$ cat config.mk
export PLATFORM = ihp-sg13g2
export DESIGN_NAME = usb_fifo_sched_flat
export DESIGN_NICKNAME = d
export VERILOG_FILES = /design/src/rtl/usb_fifo_sched_pkg.sv /design/src/rtl/usb_fifo_sched_if.sv /design/src/rtl/usb_fifo_sched_rr_arb2.sv /design/src/rtl/usb_fifo_sched.sv /design/src/flat_wrapper.sv
export SDC_FILE = /design/constraint.sdc
export NUM_CORES = 1
export LEC_CHECK = 0
export ABC_AREA = 1
export BUFFER_PORTS_ARGS = -buffer_cell sg13g2_buf_2
export CAP_MARGIN = 20
export CORE_MARGIN = 20
export CORE_UTILIZATION = 53
export CTS_BUF_LIST = sg13g2_buf_4 sg13g2_buf_8 sg13g2_buf_16
export CTS_CLUSTER_SIZE = 7
export DETAILED_ROUTE_END_ITERATION = 8
export MAX_ROUTING_LAYER = Metal4
export PLACE_DENSITY = 0.8
export SYNTH_ARGS = -nofsm -noshare
export SYNTH_HDL_FRONTEND = slang
export SYNTH_SLANG_ARGS = --single-unit
$ cat constraint.sdc
create_clock -name USB_CLKO -period 1.69 [get_ports USB_CLKO]
set_clock_uncertainty 0.1 [all_clocks]
set_input_delay 0.4225 -clock USB_CLKO [delete_from_list [all_inputs] [get_ports USB_CLKO]]
set_output_delay 0.4225 -clock USB_CLKO [all_outputs]
set_load 0.005 [all_outputs]
$ cat src/rtl/usb_fifo_sched_pkg.sv
// Shared types and constants for the FX2 slave-FIFO write scheduler.
// Optional packet commit is enabled with the USB_SCHED_PKTEND_EN macro.
package usb_sched_pkg;

    typedef enum logic [1:0] {
        IDLE   = 2'd0,
        SETUP  = 2'd1,
        XFER   = 2'd2,
        PKTEND = 2'd3
    } sched_state_e;

    localparam logic [1:0] FIFOADR_EP6 = 2'b10;
    localparam logic [1:0] FIFOADR_EP8 = 2'b11;

    localparam int MAX_BURST_LIMIT = 1024;
    localparam int BEAT_W          = $clog2(MAX_BURST_LIMIT + 1);

    // FIFOADR for a one-hot winner; requester 1 only when it alone holds the grant.
    function automatic logic [1:0] ep_addr_sel(input logic [1:0] gnt,
                                               input logic [1:0] a0,
                                               input logic [1:0] a1);
        return (gnt == 2'b10) ? a1 : a0;
    endfunction

endpackage

$ cat src/rtl/usb_fifo_sched_if.sv
// Requester handshakes and FX2 slave-FIFO pins of the write scheduler.
interface usb_fifo_sched_if;
    logic       req0_valid;
    logic [7:0] req0_data;
    logic       req0_last;
    logic       req0_ready;
    logic       req1_valid;
    logic [7:0] req1_data;
    logic       req1_last;
    logic       req1_ready;
    logic       fifo_full_n;
    logic [7:0] fifo_data;
    logic       fifo_slwr_n;
    logic       fifo_pktend_n;
    logic [1:0] fifo_addr;
    logic [1:0] grant;

    modport slave (
        input  req0_valid, req0_data, req0_last, req1_valid, req1_data, req1_last, fifo_full_n,
        output req0_ready, req1_ready, fifo_data, fifo_slwr_n, fifo_pktend_n, fifo_addr, grant
    );

    modport master (
        output req0_valid, req0_data, req0_last, req1_valid, req1_data, req1_last, fifo_full_n,
        input  req0_ready, req1_ready, fifo_data, fifo_slwr_n, fifo_pktend_n, fifo_addr, grant
    );
endinterface

$ cat src/rtl/usb_fifo_sched_rr_arb2.sv
// Two-way round-robin arbiter: on contention the requester not served last wins.
module rr_arb2 (
    input  logic       clk,
    input  logic       rst,
    input  logic [1:0] req,
    input  logic       update,
    input  logic [1:0] owner,
    output logic [1:0] gnt
);
    logic last_r;

    // Remember who was served last; reset as if requester 1 was, so requester 0 is favoured.
    always_ff @(posedge clk) begin
        if (rst) begin
            last_r <= 1'b1;
        end else if (update) begin
            last_r <= (owner == 2'b10);
        end else begin
            last_r <= last_r;
        end
    end

    // One-hot winner selection.
    always_comb begin
        gnt = 2'b00;
        case (req)
            2'b01:   gnt = 2'b01;
            2'b10:   gnt = 2'b10;
            2'b11:   gnt = last_r ? 2'b01 : 2'b10;
            default: gnt = 2'b00;
        endcase
    end
endmodule

$ cat src/rtl/usb_fifo_sched.sv
// Arbitrates two byte streams onto an FX2 slave FIFO write port.
// Define USB_SCHED_PKTEND_EN to commit packets with a PKTEND strobe after a last byte.
module usb_fifo_sched
    import usb_sched_pkg::*;
#(
    parameter int         MAX_BURST = 512,
    parameter logic [1:0] EP_ADDR0  = FIFOADR_EP6,
    parameter logic [1:0] EP_ADDR1  = FIFOADR_EP8
) (
    input  logic            USB_CLKO,
    input  logic            USB_RESET2,
    usb_fifo_sched_if.slave bus
);
    localparam logic [BEAT_W-1:0] BEAT_MAX = BEAT_W'(MAX_BURST);

    sched_state_e      state_r, state_s;
    logic [1:0]        grant_r, grant_s;
    logic [1:0]        addr_r, addr_s;
    logic [7:0]        data_r, data_s;
    logic              slwr_n_r, slwr_n_s;
    logic [BEAT_W-1:0] beat_r, beat_s;
    logic              pktend_n_s;
    logic              release_s;
    logic [1:0]        arb_gnt_s;
    logic              owner_valid_s, owner_last_s, can_take_s, hs_s;
    logic [7:0]        owner_data_s;

    rr_arb2 u_arb (
        .clk    (USB_CLKO),
        .rst    (USB_RESET2),
        .req    ({bus.req1_valid, bus.req0_valid}),
        .update (release_s),
        .owner  (grant_r),
        .gnt    (arb_gnt_s)
    );

    assign owner_valid_s = (grant_r[0] & bus.req0_valid) | (grant_r[1] & bus.req1_valid);
    assign owner_data_s  = grant_r[1] ? bus.req1_data : bus.req0_data;
    assign owner_last_s  = grant_r[1] ? bus.req1_last : bus.req0_last;
    // Ready is withheld during reset so no byte is reported accepted and then dropped.
    assign can_take_s    = (state_r == XFER) & bus.fifo_full_n & (beat_r < BEAT_MAX) & ~USB_RESET2;
    assign hs_s          = can_take_s & owner_valid_s;

    assign bus.req0_ready = can_take_s & grant_r[0];
    assign bus.req1_ready = can_take_s & grant_r[1];
    assign bus.grant      = grant_r;
    assign bus.fifo_addr  = addr_r;
    assign bus.fifo_data  = data_r;
    assign bus.fifo_slwr_n = slwr_n_r;

    // Next-state and next-output decode.
    always_comb begin
        state_s    = state_r;
        grant_s    = grant_r;
        addr_s     = addr_r;
        data_s     = data_r;
        slwr_n_s   = 1'b1;
        beat_s     = beat_r;
        pktend_n_s = 1'b1;
        release_s  = 1'b0;
        case (state_r)
            IDLE: begin
                if (arb_gnt_s != 2'b00) begin
                    grant_s = arb_gnt_s;
                    addr_s  = ep_addr_sel(arb_gnt_s, EP_ADDR0, EP_ADDR1);
                    beat_s  = '0;
                    state_s = SETUP;
                end else begin
                    state_s = IDLE;
                end
            end
            SETUP: state_s = XFER;
            XFER: begin
                if (!owner_valid_s) begin
                    state_s   = IDLE;
                    grant_s   = 2'b00;
                    release_s = 1'b1;
                end else if (hs_s) begin
                    data_s   = owner_data_s;
                    slwr_n_s = 1'b0;
                    beat_s   = beat_r + BEAT_W'(1);
                    if (owner_last_s) begin
`ifdef USB_SCHED_PKTEND_EN
                        state_s = PKTEND;
`else
                        state_s   = IDLE;
                        grant_s   = 2'b00;
                        release_s = 1'b1;
`endif
                    end else if ((beat_r + BEAT_W'(1)) >= BEAT_MAX) begin
                        state_s   = IDLE;
                        grant_s   = 2'b00;
                        release_s = 1'b1;
                    end else begin
                        state_s = XFER;
                    end
                end else begin
                    state_s = XFER;
                end
            end
            PKTEND: begin
                pktend_n_s = 1'b0;
                state_s    = IDLE;
                grant_s    = 2'b00;
                release_s  = 1'b1;
            end
            default: begin
                state_s = IDLE;
                grant_s = 2'b00;
            end
        endcase
    end

    // State and output registers; reset also drops any strobe decoded this cycle.
    always_ff @(posedge USB_CLKO) begin
        if (USB_RESET2) begin
            state_r  <= IDLE;
            grant_r  <= 2'b00;
            addr_r   <= EP_ADDR0;
            data_r   <= 8'h00;
            slwr_n_r <= 1'b1;
            beat_r   <= '0;
        end else begin
            state_r  <= state_s;
            grant_r  <= grant_s;
            addr_r   <= addr_s;
            data_r   <= data_s;
            slwr_n_r <= slwr_n_s;
            beat_r   <= beat_s;
        end
    end

`ifdef USB_SCHED_PKTEND_EN
    logic pktend_n_r;

    // Packet-commit strobe register.
    always_ff @(posedge USB_CLKO) begin
        if (USB_RESET2) begin
            pktend_n_r <= 1'b1;
        end else begin
            pktend_n_r <= pktend_n_s;
        end
    end

    assign bus.fifo_pktend_n = pktend_n_r;
`else
    assign bus.fifo_pktend_n = 1'b1;
    logic unused_s;
    assign unused_s = pktend_n_s;
`endif
endmodule

$ cat src/flat_wrapper.sv
// flat-port wrapper written by rule: the top's interface ports become plain ports
module usb_fifo_sched_flat import usb_sched_pkg::*;
#(
    parameter int         MAX_BURST = 512,
    parameter logic [1:0] EP_ADDR0  = FIFOADR_EP6,
    parameter logic [1:0] EP_ADDR1  = FIFOADR_EP8
)
  (USB_CLKO, USB_RESET2, bus_req0_valid, bus_req0_data, bus_req0_last, bus_req1_valid, bus_req1_data, bus_req1_last, bus_fifo_full_n, bus_req0_ready, bus_req1_ready, bus_fifo_data, bus_fifo_slwr_n, bus_fifo_pktend_n, bus_fifo_addr, bus_grant);
  usb_fifo_sched_if bus_i ();
  input  logic USB_CLKO;
  input  logic USB_RESET2;
  input wire logic [$bits(bus_i.req0_valid)-1:0] bus_req0_valid;
  input wire logic [$bits(bus_i.req0_data)-1:0] bus_req0_data;
  input wire logic [$bits(bus_i.req0_last)-1:0] bus_req0_last;
  input wire logic [$bits(bus_i.req1_valid)-1:0] bus_req1_valid;
  input wire logic [$bits(bus_i.req1_data)-1:0] bus_req1_data;
  input wire logic [$bits(bus_i.req1_last)-1:0] bus_req1_last;
  input wire logic [$bits(bus_i.fifo_full_n)-1:0] bus_fifo_full_n;
  output wire logic [$bits(bus_i.req0_ready)-1:0] bus_req0_ready;
  output wire logic [$bits(bus_i.req1_ready)-1:0] bus_req1_ready;
  output wire logic [$bits(bus_i.fifo_data)-1:0] bus_fifo_data;
  output wire logic [$bits(bus_i.fifo_slwr_n)-1:0] bus_fifo_slwr_n;
  output wire logic [$bits(bus_i.fifo_pktend_n)-1:0] bus_fifo_pktend_n;
  output wire logic [$bits(bus_i.fifo_addr)-1:0] bus_fifo_addr;
  output wire logic [$bits(bus_i.grant)-1:0] bus_grant;
  assign bus_i.req0_valid = bus_req0_valid;
  assign bus_i.req0_data = bus_req0_data;
  assign bus_i.req0_last = bus_req0_last;
  assign bus_i.req1_valid = bus_req1_valid;
  assign bus_i.req1_data = bus_req1_data;
  assign bus_i.req1_last = bus_req1_last;
  assign bus_i.fifo_full_n = bus_fifo_full_n;
  assign bus_req0_ready = bus_i.req0_ready;
  assign bus_req1_ready = bus_i.req1_ready;
  assign bus_fifo_data = bus_i.fifo_data;
  assign bus_fifo_slwr_n = bus_i.fifo_slwr_n;
  assign bus_fifo_pktend_n = bus_i.fifo_pktend_n;
  assign bus_fifo_addr = bus_i.fifo_addr;
  assign bus_grant = bus_i.grant;
  usb_fifo_sched #(.MAX_BURST(MAX_BURST), .EP_ADDR0(EP_ADDR0), .EP_ADDR1(EP_ADDR1)) u_core (.USB_CLKO(USB_CLKO), .USB_RESET2(USB_RESET2), .bus(bus_i));
endmodule
==> impl_metrics.json, run 1 <==
{
  "vdd_drop_max_mv": 3.242,
  "cts_tree": "done",
  "r2r_slack_ns": 0.05,
  "worstPathCellList": "nand2_2 -> nor3_2 -> nand3_1 -> nor3_2 -> nand3_1 -> a21oi_1 -> nand2_1 -> nand2_2 -> nand2_2 -> nand2_2 -> nand2_2 -> nand2_2 -> nor2b_2",
  "cp.required_ns": 1.67,
  "hold_start": "u_core.beat_r[7]",
  "slew_viol_final": 0,
  "syn-instance-count": 168,
  "setup_viol": 0,
  "path_common_cell": "nand2_2",
  "holdWs_ns": 0.1963,
  "grtUsageTotal_pct": 8.444,
  "place_ws_ns": 0.01655,
  "p_leak_nw": 92.14,
  "clk_latency_ns": 0.20,
  "tightest_slew_ns": 0.1842,
  "antenna_found_initial": 0,
  "die_x_um": 108.4,
  "synthesis.area_um2": 2482,
  "hp-class": "register to register",
  "routedWlPerCell_um": 20.11,
  "grt_max_degree": 9,
  "clk_pin_slew_ns": 0.05,
  "cts-buffers-inserted": 5,
  "core-area_um2": 4380,
  "synth_top_area_cell": "dfrbpq_1",
  "drc_errors": 0,
  "fmax_mhz": 610.7,
  "cap_violations": 0,
  "slowest_delay_ns": 0.20,
  "grt_pass1_wl_mm": 7.934,
  "holdPathEnd": "u_core.beat_r[7]",
  "drtIter0Drc": 75,
  "io_pins": 39,
  "ys_seq_area_share_pct": 51.32,
  "dieArea_um2": 11760,
  "detail-route-antenna-nets": 0,
  "final_util_pct": 72.95,
  "critPathLaunchType": "register",
  "ys_warn_count": 1,
  "dr_total_vias": 1323,
  "die_y_um": 108.4,
  "ys_seq_elements": 26,
  "ctsHtreeMaxLevel": 2,
  "std_cell_rows": 17,
  "grt_pass1_vias": 1255,
  "hold_violations": 0,
  "area_growth_pct": 28.73,
  "initial_utilization_pct": 56.67,
  "gp_congestion": 0.6288,
  "cp_max_fo": 6,
  "fin_ws_ns": 0.05260,
  "drt_wl_total_mm": 5.028,
  "firstDrtPassIters": 4,
  "setup_tns_ns": 0,
  "synth.most_common_cell": "a21oi_1",
  "clockRootBuffer": "buf_4",
  "cp_slowest_cell": "dfrbpq_2",
  "synthTopCellsByCount": "a21oi_1, dfrbpq_1, inv_1",
  "fin_crit_ns": 1.637,
  "avgSynthCellArea_um2": 14.77,
  "path_class": "register to register",
  "overflow": 0,
  "diodes": 0,
  "cts_num_sinks": 26,
  "r2r-end": "u_core.bus.grant[0]",
  "post-dp-hpwl_mm": 4.178,
  "reg2regPathDepth": 13,
  "synth.top_cell.area_share_pct": 51.32,
  "timing.rr.start": "u_core.beat_r[0]",
  "fin_nets": 273,
  "slew_headroom_pct": 92.65,
  "status": "finished, final reports clean",
  "fin_crit_sh_pct": 96.89,
  "ctsLongestPathBuffers": 2,
  "drv_fanout": 0,
  "rsz0062_at_grt": "yes",
  "tapCellCount": 0,
  "numPortBuffers": 36,
  "end_kind": "register",
  "hold_path_depth": 2,
  "drive_above_1_share_pct": 22.80,
  "via_per_inst": 5.292,
  "cp.arrival_ns": 1.61,
  "powerDensity_nw_per_um2": 388.7,
  "yosys-top-cells-area": "dfrbpq_1, a21oi_1, o21ai_1",
  "netlist-cell-type-count": 21,
  "synthFlopType": "dfrbpq_1"
}
[power breakdown]
group	switching (W)	internal, W
logic	0.0000842	0.0000608
registers	0.00000820	0.000846
clock network	0.000130	0.000113
total	0.000222	0.00102
[cell families after synthesis]
logic type	synth area share, %
flops	51.32
compound gates	18.49
buf+inv	7.310
simple gates	21.86
other cells	0.2924
mux	0.7310
[registers in the layout (all words and copies together), names as in the netlist]
name	cells
u_core.beat_r	11
u_core.bus.fifo_addr	1
u_core.state_r	2
u_core.bus.fifo_data	8
u_core.u_arb.last_r	1
u_core.bus.grant	2
u_core.bus.fifo_slwr_n	1
[per-layer routing]
metal   wire (µm)  part of all wire (%)  GRT usage [%]  vias to the layer above
Metal1          -                     -              -                      711
Metal2       2944                    59          17.84                      570
Metal3       1870                    37          7.738                       42
Metal4        214                   4.3              0                        0
Metal5          0                     0              -                        -
[through the flow]
stage / instance area, µm² / power [W] / instances
2_1_floorplan: 2678 / 0.0009497 / 195
3_3_place_gp: 3070 / 0.001001 / 238
3_5_place_dp: 3070 / 0.001007 / 238
4_1_cts: 3161 / 0.001243 / 246
5_1_grt: 3195 / 0.001287 / 250
6_report: 3195 / 0.001242 / 250
[critical path: cells and delay by family (launching register included)]
family,cells,cell delay (ns)
and+or+nand+nor,12,1.12
DFF,1,0.20
AOI/OAI and AO/OA,1,0.11
[worst max-delay path by stage]
stage / cells after the start / slack [ns] / end / from
6_report: 13 / 0.05 / u_core.bus.grant[0] / u_core.beat_r[0]
5_1_grt: 14 / -0.04 / u_core.bus.grant[0] / u_core.beat_r[0]
4_1_cts: 13 / 0.03 / u_core.bus.grant[0] / u_core.beat_r[0]
3_5_place_dp: 13 / 0.02 / u_core.bus.grant[0] / u_core.beat_r[0]
3_3_place_gp: 13 / 0.14 / u_core.bus.grant[0] / u_core.beat_r[0]
2_1_floorplan: 13 / 0.22 / u_core.bus.grant[0] / u_core.beat_r[0]
[timing repair]
action                     CTS  global route
pin swaps                    1             7
setup endpoints to repair    1             4
gates resized for setup      0             3
setup buffers                1             4
hold buffers                 0             0
[final cells by class]
type | count | area (µm²)
Sequential cell | 26 | 1279
Fill cell | 205 | 1185
Multi-Input combinational cell | 111 | 1020
Timing Repair Buffer | 56 | 488.1
Tie cell | 28 | 203.2
Inverter | 22 | 121.6
Clock buffer | 5 | 72.58
Clock inverter | 2 | 10.89
[placed cells by master (no fill, tap or decap)]
cell type / synthesis / final
a21oi_1: 36 / 36
buf_2: 1 / 36
tiehi: 1 / 28
inv_1: 21 / 23
dfrbpq_1: 26 / 23
buf_1: 7 / 19
nand2_1: 15 / 15
o21ai_1: 13 / 13
nor3_1: 9 / 9
nor2b_1: 9 / 9
nor2_1: 7 / 7
nand2_2: 6 / 6
nand3_1: 6 / 6
buf_4: 0 / 5
dfrbpq_2: 0 / 3
nor2b_2: 2 / 2
nand4_1: 2 / 2
nor3_2: 2 / 2
nor2_2: 1 / 1
inv_2: 1 / 1
nand2b_1: 1 / 1
a221oi_1: 1 / 1
mux2_1: 1 / 1
buf_8: 0 / 1
Power figures use the tool's default switching activity.
==> run 2: changes to the inputs <==
RECOVER_POWER = 50   (was not set)
==> run 2 against run 1 <==
Effect of this change: non-clock buffer count unchanged; clock power about the same; critical path type unchanged; die area unchanged; core utilization decreased by 0.62 points.
==> impl_metrics.json, run 2 (same netlist as run 1, synthesis figures left out) <==
{
  "status": "finished, final reports clean",
  "die_x_um": 108.4,
  "area_growth_pct": 27.63,
  "routedWlPerCell_um": 20.07,
  "dieArea_um2": 11760,
  "drc_errors": 0,
  "via_per_inst": 5.308,
  "final_common_cell": "a21oi_1",
  "powerDensity_nw_per_um2": 391.4,
  "gp_congestion": 0.6288,
  "post-dp-hpwl_mm": 4.178,
  "std_cell_rows": 17,
  "drv_fanout": 0,
  "mostFrequentLayoutCells": "a21oi_1, buf_1, tiehi",
  "grt_pass1_vias": 1255,
  "wl_metal2_mm": 2.933,
  "diodes": 0,
  "cts_tree": "done",
  "clockRootBuffer": "buf_4",
  "cp.arrival_ns": 1.61,
  "cp.required_ns": 1.67,
  "register_area_um2": 1279,
  "cts_hold_buf": 0,
  "path_class": "register to register",
  "grt_max_degree": 9,
  "firstDrtPassIters": 4,
  "io_pins": 39,
  "fin_nets": 273,
  "setup_tns_ns": 0,
  "grtUsageTotal_pct": 8.444,
  "drtIter0Drc": 76,
  "final_cells": 250,
  "clk_latency_ns": 0.20,
  "fin_crit_sh_pct": 96.82,
  "tapCellCount": 0,
  "intPower_w": 0.001018,
  "cts-buffers-inserted": 5,
  "cap_violations": 0,
  "highest_layer": "Metal4",
  "slew_viol_final": 0,
  "critPathLaunchType": "register",
  "detail-route-antenna-nets": 0,
  "core-area_um2": 4380,
  "slew_headroom_pct": 92.61,
  "drt_wl_total_mm": 5.018,
  "ctsLongestPathBuffers": 2,
  "antenna_found_initial": 0,
  "placedCellCount": 238,
  "comb_power_share_pct": 11.5,
  "hold_violations": 0,
  "r2r_slack_ns": 0.05,
  "setup_viol": 0,
  "clk_pin_slew_ns": 0.05,
  "top_register": "u_core.beat_r",
  "die_y_um": 108.4,
  "multi_input_area_um2": 1016,
  "fillers": 216,
  "overflow": 0,
  "fmax_mhz": 611.1,
  "sw_frac_of_total_pct": 17.93,
  "place_area_um2": 3070,
  "wl_metal4_um": 234,
  "tightest_slew_ns": 0.1852,
  "end_kind": "register",
  "rsz0062_at_grt": "yes",
  "largest_register_ffs": 11,
  "p_leak_nw": 91.39,
  "dr_total_vias": 1327,
  "power.share.sequential_pct": 68.9,
  "ctsHtreeMaxLevel": 2,
  "drive_above_1_share_pct": 17.20,
  "fin_crit_ns": 1.636,
  "numPortBuffers": 36,
  "switchingPower_w": 0.0002223,
  "wl_metal3_mm": 1.850,
  "pwr-share-clk_pct": 19.6,
  "cp_max_fo": 6,
  "vdd_drop_max_mv": 3.004,
  "grt_pass1_wl_mm": 7.934,
  "cts_num_sinks": 26,
  "final_area_um2": 3168,
  "initial_utilization_pct": 56.67,
  "hp-class": "register to register"
}
run 2: cell types whose count changed in the layout (fill, tap and decap cells not counted):
cell / previous run / this run
nor2_2: 1 / 0
buf_2: 36 / 23
buf_1: 19 / 32
nor2_1: 7 / 8
run 2: metrics by stage:
step / util, % / hold WS, ns / power (W) / worst slack [ns]
floorplan: - / 0.1687 / 0.0009497 / 0.2240
finish: 72.33 / 0.1965 / 0.001240 / 0.05373
detailed placement: 70.09 / 0.1891 / 0.001007 / 0.01655
global route: 72.33 / 0.2115 / 0.001284 / -0.03864
global placement: 70.09 / 0.1865 / 0.001001 / 0.1443
CTS: 72.16 / 0.2023 / 0.001243 / 0.02829
run 2: layout make-up:
| class | instances | share of cell area [%] |
|---|---|---|
| Tie cell | 28 | 6.415 |
| Sequential cell | 26 | 40.38 |
| Clock inverter | 2 | 0.3436 |
| Timing Repair Buffer | 56 | 14.66 |
| Multi-Input combinational cell | 111 | 32.07 |
| Clock buffer | 5 | 2.291 |
| Inverter | 22 | 3.837 |
run 2: layer usage:
metal	vias up	track usage, %
Metal5	-	-
Metal4	0	0
Metal3	48	7.738
Metal2	567	17.84
Metal1	712	-
run 2: path summary, 6_finish.rpt:
path                    start             endpoint  cells past startpoint
min          u_core.beat_r[7]     u_core.beat_r[7]                      2
max reg2reg  u_core.beat_r[0]  u_core.bus.grant[0]                     13
max          u_core.beat_r[0]  u_core.bus.grant[0]                     13
min reg2reg  u_core.beat_r[7]     u_core.beat_r[7]                      2
run 2: critical path, cell delays in order (launching register included):
cell	delay, ns
dfrbpq_2	0.20
nand2_2	0.08
nor3_2	0.13
nand3_1	0.15
nor3_2	0.18
nand3_1	0.16
a21oi_1	0.11
nand2_1	0.08
nand2_2	0.04
nand2_2	0.05
nand2_2	0.07
nand2_2	0.06
nand2_2	0.03
nor2b_2	0.09
run 2: repair_timing:
| action | in CTS | in global routing |
|---|---|---|
| endpoints found under the hold margin | 0 | 0 |
| pin swaps | 1 | 7 |
| setup buffers | 1 | 4 |
| endpoints found under the setup margin | 1 | 4 |
| resized for setup | 0 | 3 |
run 2: power groups by stage:
| stage | Combinational, W | Sequential [W] | Clock (W) |
|---|---|---|---|
| after floorplan | 0.0000862 | 0.000863 | 0 |
| after global placement | 0.000137 | 0.000864 | 0 |
| after detailed placement | 0.000142 | 0.000865 | 0 |
| after CTS | 0.000142 | 0.000854 | 0.000248 |
| after global routing | 0.000159 | 0.000854 | 0.000271 |
| final | 0.000142 | 0.000854 | 0.000243 |
==> run 3: changes to the inputs <==
CORE_UTILIZATION = 35   (was 53)
PLACE_DENSITY = 0.56   (was 0.8)
==> run 3 against run 2 <==
Effect of this change: cell area is 1.3% higher; worst setup slack better by 0.016 ns; die area is 31% higher; sequential power hardly changed; flip-flop and latch count stayed put; non-clock buffer count is 7 higher; total power is 0.60% lower; critical endpoint unchanged.
==> impl_metrics.json, run 3 (same netlist as run 1, synthesis figures left out) <==
{
  "status": "finished, final reports clean",
  "p_leak_nw": 222.7,
  "grt_pass1_wl_mm": 7.624,
  "power_w": 0.001233,
  "drt_wl_total_mm": 5.014,
  "drive_above_1_share_pct": 17.12,
  "antenna_found_initial": 0,
  "holdWs_ns": 0.1988,
  "end_kind": "register",
  "fin_crit_sh_pct": 95.89,
  "clk_pin_slew_ns": 0.05,
  "powerDensity_nw_per_um2": 384.0,
  "worstPathCellList": "nand2_2 -> nor3_2 -> nand3_1 -> nor3_2 -> nand3_1 -> a21oi_1 -> nand2_2 -> nand2_2 -> nand2_2 -> nand2_2 -> nand2_2 -> nand2_2 -> nor2b_2",
  "grt.metal2_usage_pct": 10.62,
  "vdd_drop_max_mv": 2.413,
  "setup_tns_ns": 0,
  "diodes": 0,
  "gp_congestion": 0.6791,
  "path_common_cell": "nand2_2",
  "fin_nets": 280,
  "cts_num_sinks": 26,
  "fillers": 432,
  "io_pins": 39,
  "clockRootBuffer": "buf_4",
  "grt_busiest_layer": "Metal2",
  "largest_register_ffs": 11,
  "place_ws_ns": 0.05301,
  "cap_violations": 0,
  "cp_max_fo": 6,
  "grtUsageTotal_pct": 6.115,
  "fin_ws_ns": 0.06950,
  "cp_slowest_cell": "dfrbpq_2",
  "setup_viol": 0,
  "area_growth_pct": 29.31,
  "grt_pass1_vias": 1349,
  "dr_total_vias": 1322,
  "slew_headroom_pct": 93.09,
  "final_util_pct": 48.14,
  "overflow": 0,
  "die_x_um": 124.2,
  "ctsHtreeMaxLevel": 2,
  "top_register": "u_core.beat_r",
  "numPortBuffers": 36,
  "core-area_um2": 6668,
  "die_y_um": 124.2,
  "hold_violations": 0,
  "path_class": "register to register",
  "clk_latency_ns": 0.19,
  "critPathLaunchType": "register",
  "drtIter0Drc": 64,
  "firstDrtPassIters": 4,
  "routedWlPerCell_um": 19.51,
  "path_buf_inv": 0,
  "tapCellCount": 0,
  "drv_fanout": 0,
  "cts-buffers-inserted": 5,
  "initial_utilization_pct": 37.22,
  "detail-route-antenna-nets": 0,
  "cp.required_ns": 1.67,
  "grt_use_metal3_pct": 7.334,
  "via_per_inst": 5.144,
  "tightest_slew_ns": 0.1733,
  "cp.arrival_ns": 1.60,
  "slew_viol_final": 0,
  "cts_tree": "done",
  "grt_max_degree": 9,
  "post-dp-hpwl_mm": 3.826,
  "std_cell_rows": 21,
  "use_metal4_pct": 0,
  "hp-class": "register to register",
  "cts_hold_buf": 0,
  "fin_crit_ns": 1.621,
  "slowest_delay_ns": 0.20,
  "dieArea_um2": 15430,
  "final_common_cell": "buf_1",
  "mostFrequentLayoutCells": "buf_1, a21oi_1, tiehi",
  "crit_family": "simple AND/OR/NAND/NOR gates",
  "fmax_mhz": 617.1,
  "drc_errors": 0,
  "ctsLongestPathBuffers": 2
}
==> run 3: routing by layer <==
layer / vias up / wire length, µm
Metal5: - / 0
Metal4: 0 / 142
Metal3: 26 / 2269
Metal2: 573 / 2602
Metal1: 723 / -
==> run 3: area by class of cell <==
cell class | instances | area [µm²] | area share [%]
Sequential cell | 26 | 1277 | 39.80
Timing Repair Buffer | 63 | 500.8 | 15.60
Tie cell | 28 | 203.2 | 6.331
Clock buffer | 5 | 72.58 | 2.261
Multi-Input combinational cell | 111 | 1023 | 31.88
Inverter | 22 | 121.6 | 3.787
Clock inverter | 2 | 10.89 | 0.3392
==> run 3: worst min-delay path, cell delays in order (launching register included) <==
cell,delay [ns]
dfrbpq_1,0.19
a21oi_1,0.04
nor3_1,0.04
==> run 3: through the flow <==
stage | instances | area [µm²]
after floorplan | 195 | 2678
after global placement | 237 | 3048
after detailed placement | 237 | 3048
after CTS | 244 | 3132
after global routing | 257 | 3210
final | 257 | 3210
==> run 3: repair_timing <==
action,in CTS,in global routing
resized for setup,0,4
setup endpoints to repair,0,4
setup buffers,0,13
==> run 3: path summary, 6_finish.rpt <==
check,startpoint,end,slack [ns],depth (start not counted)
hold / removal,u_core.beat_r[2],u_core.beat_r[2],0.20,2
hold reg to reg,u_core.beat_r[2],u_core.beat_r[2],0.20,2
setup reg to reg,u_core.beat_r[0],u_core.bus.grant[0],0.07,13
setup / recovery,u_core.beat_r[0],u_core.bus.grant[0],0.07,13
==> run 3: power breakdown <==
group          total (W)  internal (W)  switching, W
Clock           0.000243      0.000113      0.000130
Sequential      0.000855      0.000846    0.00000927
Combinational   0.000134     0.0000545     0.0000796
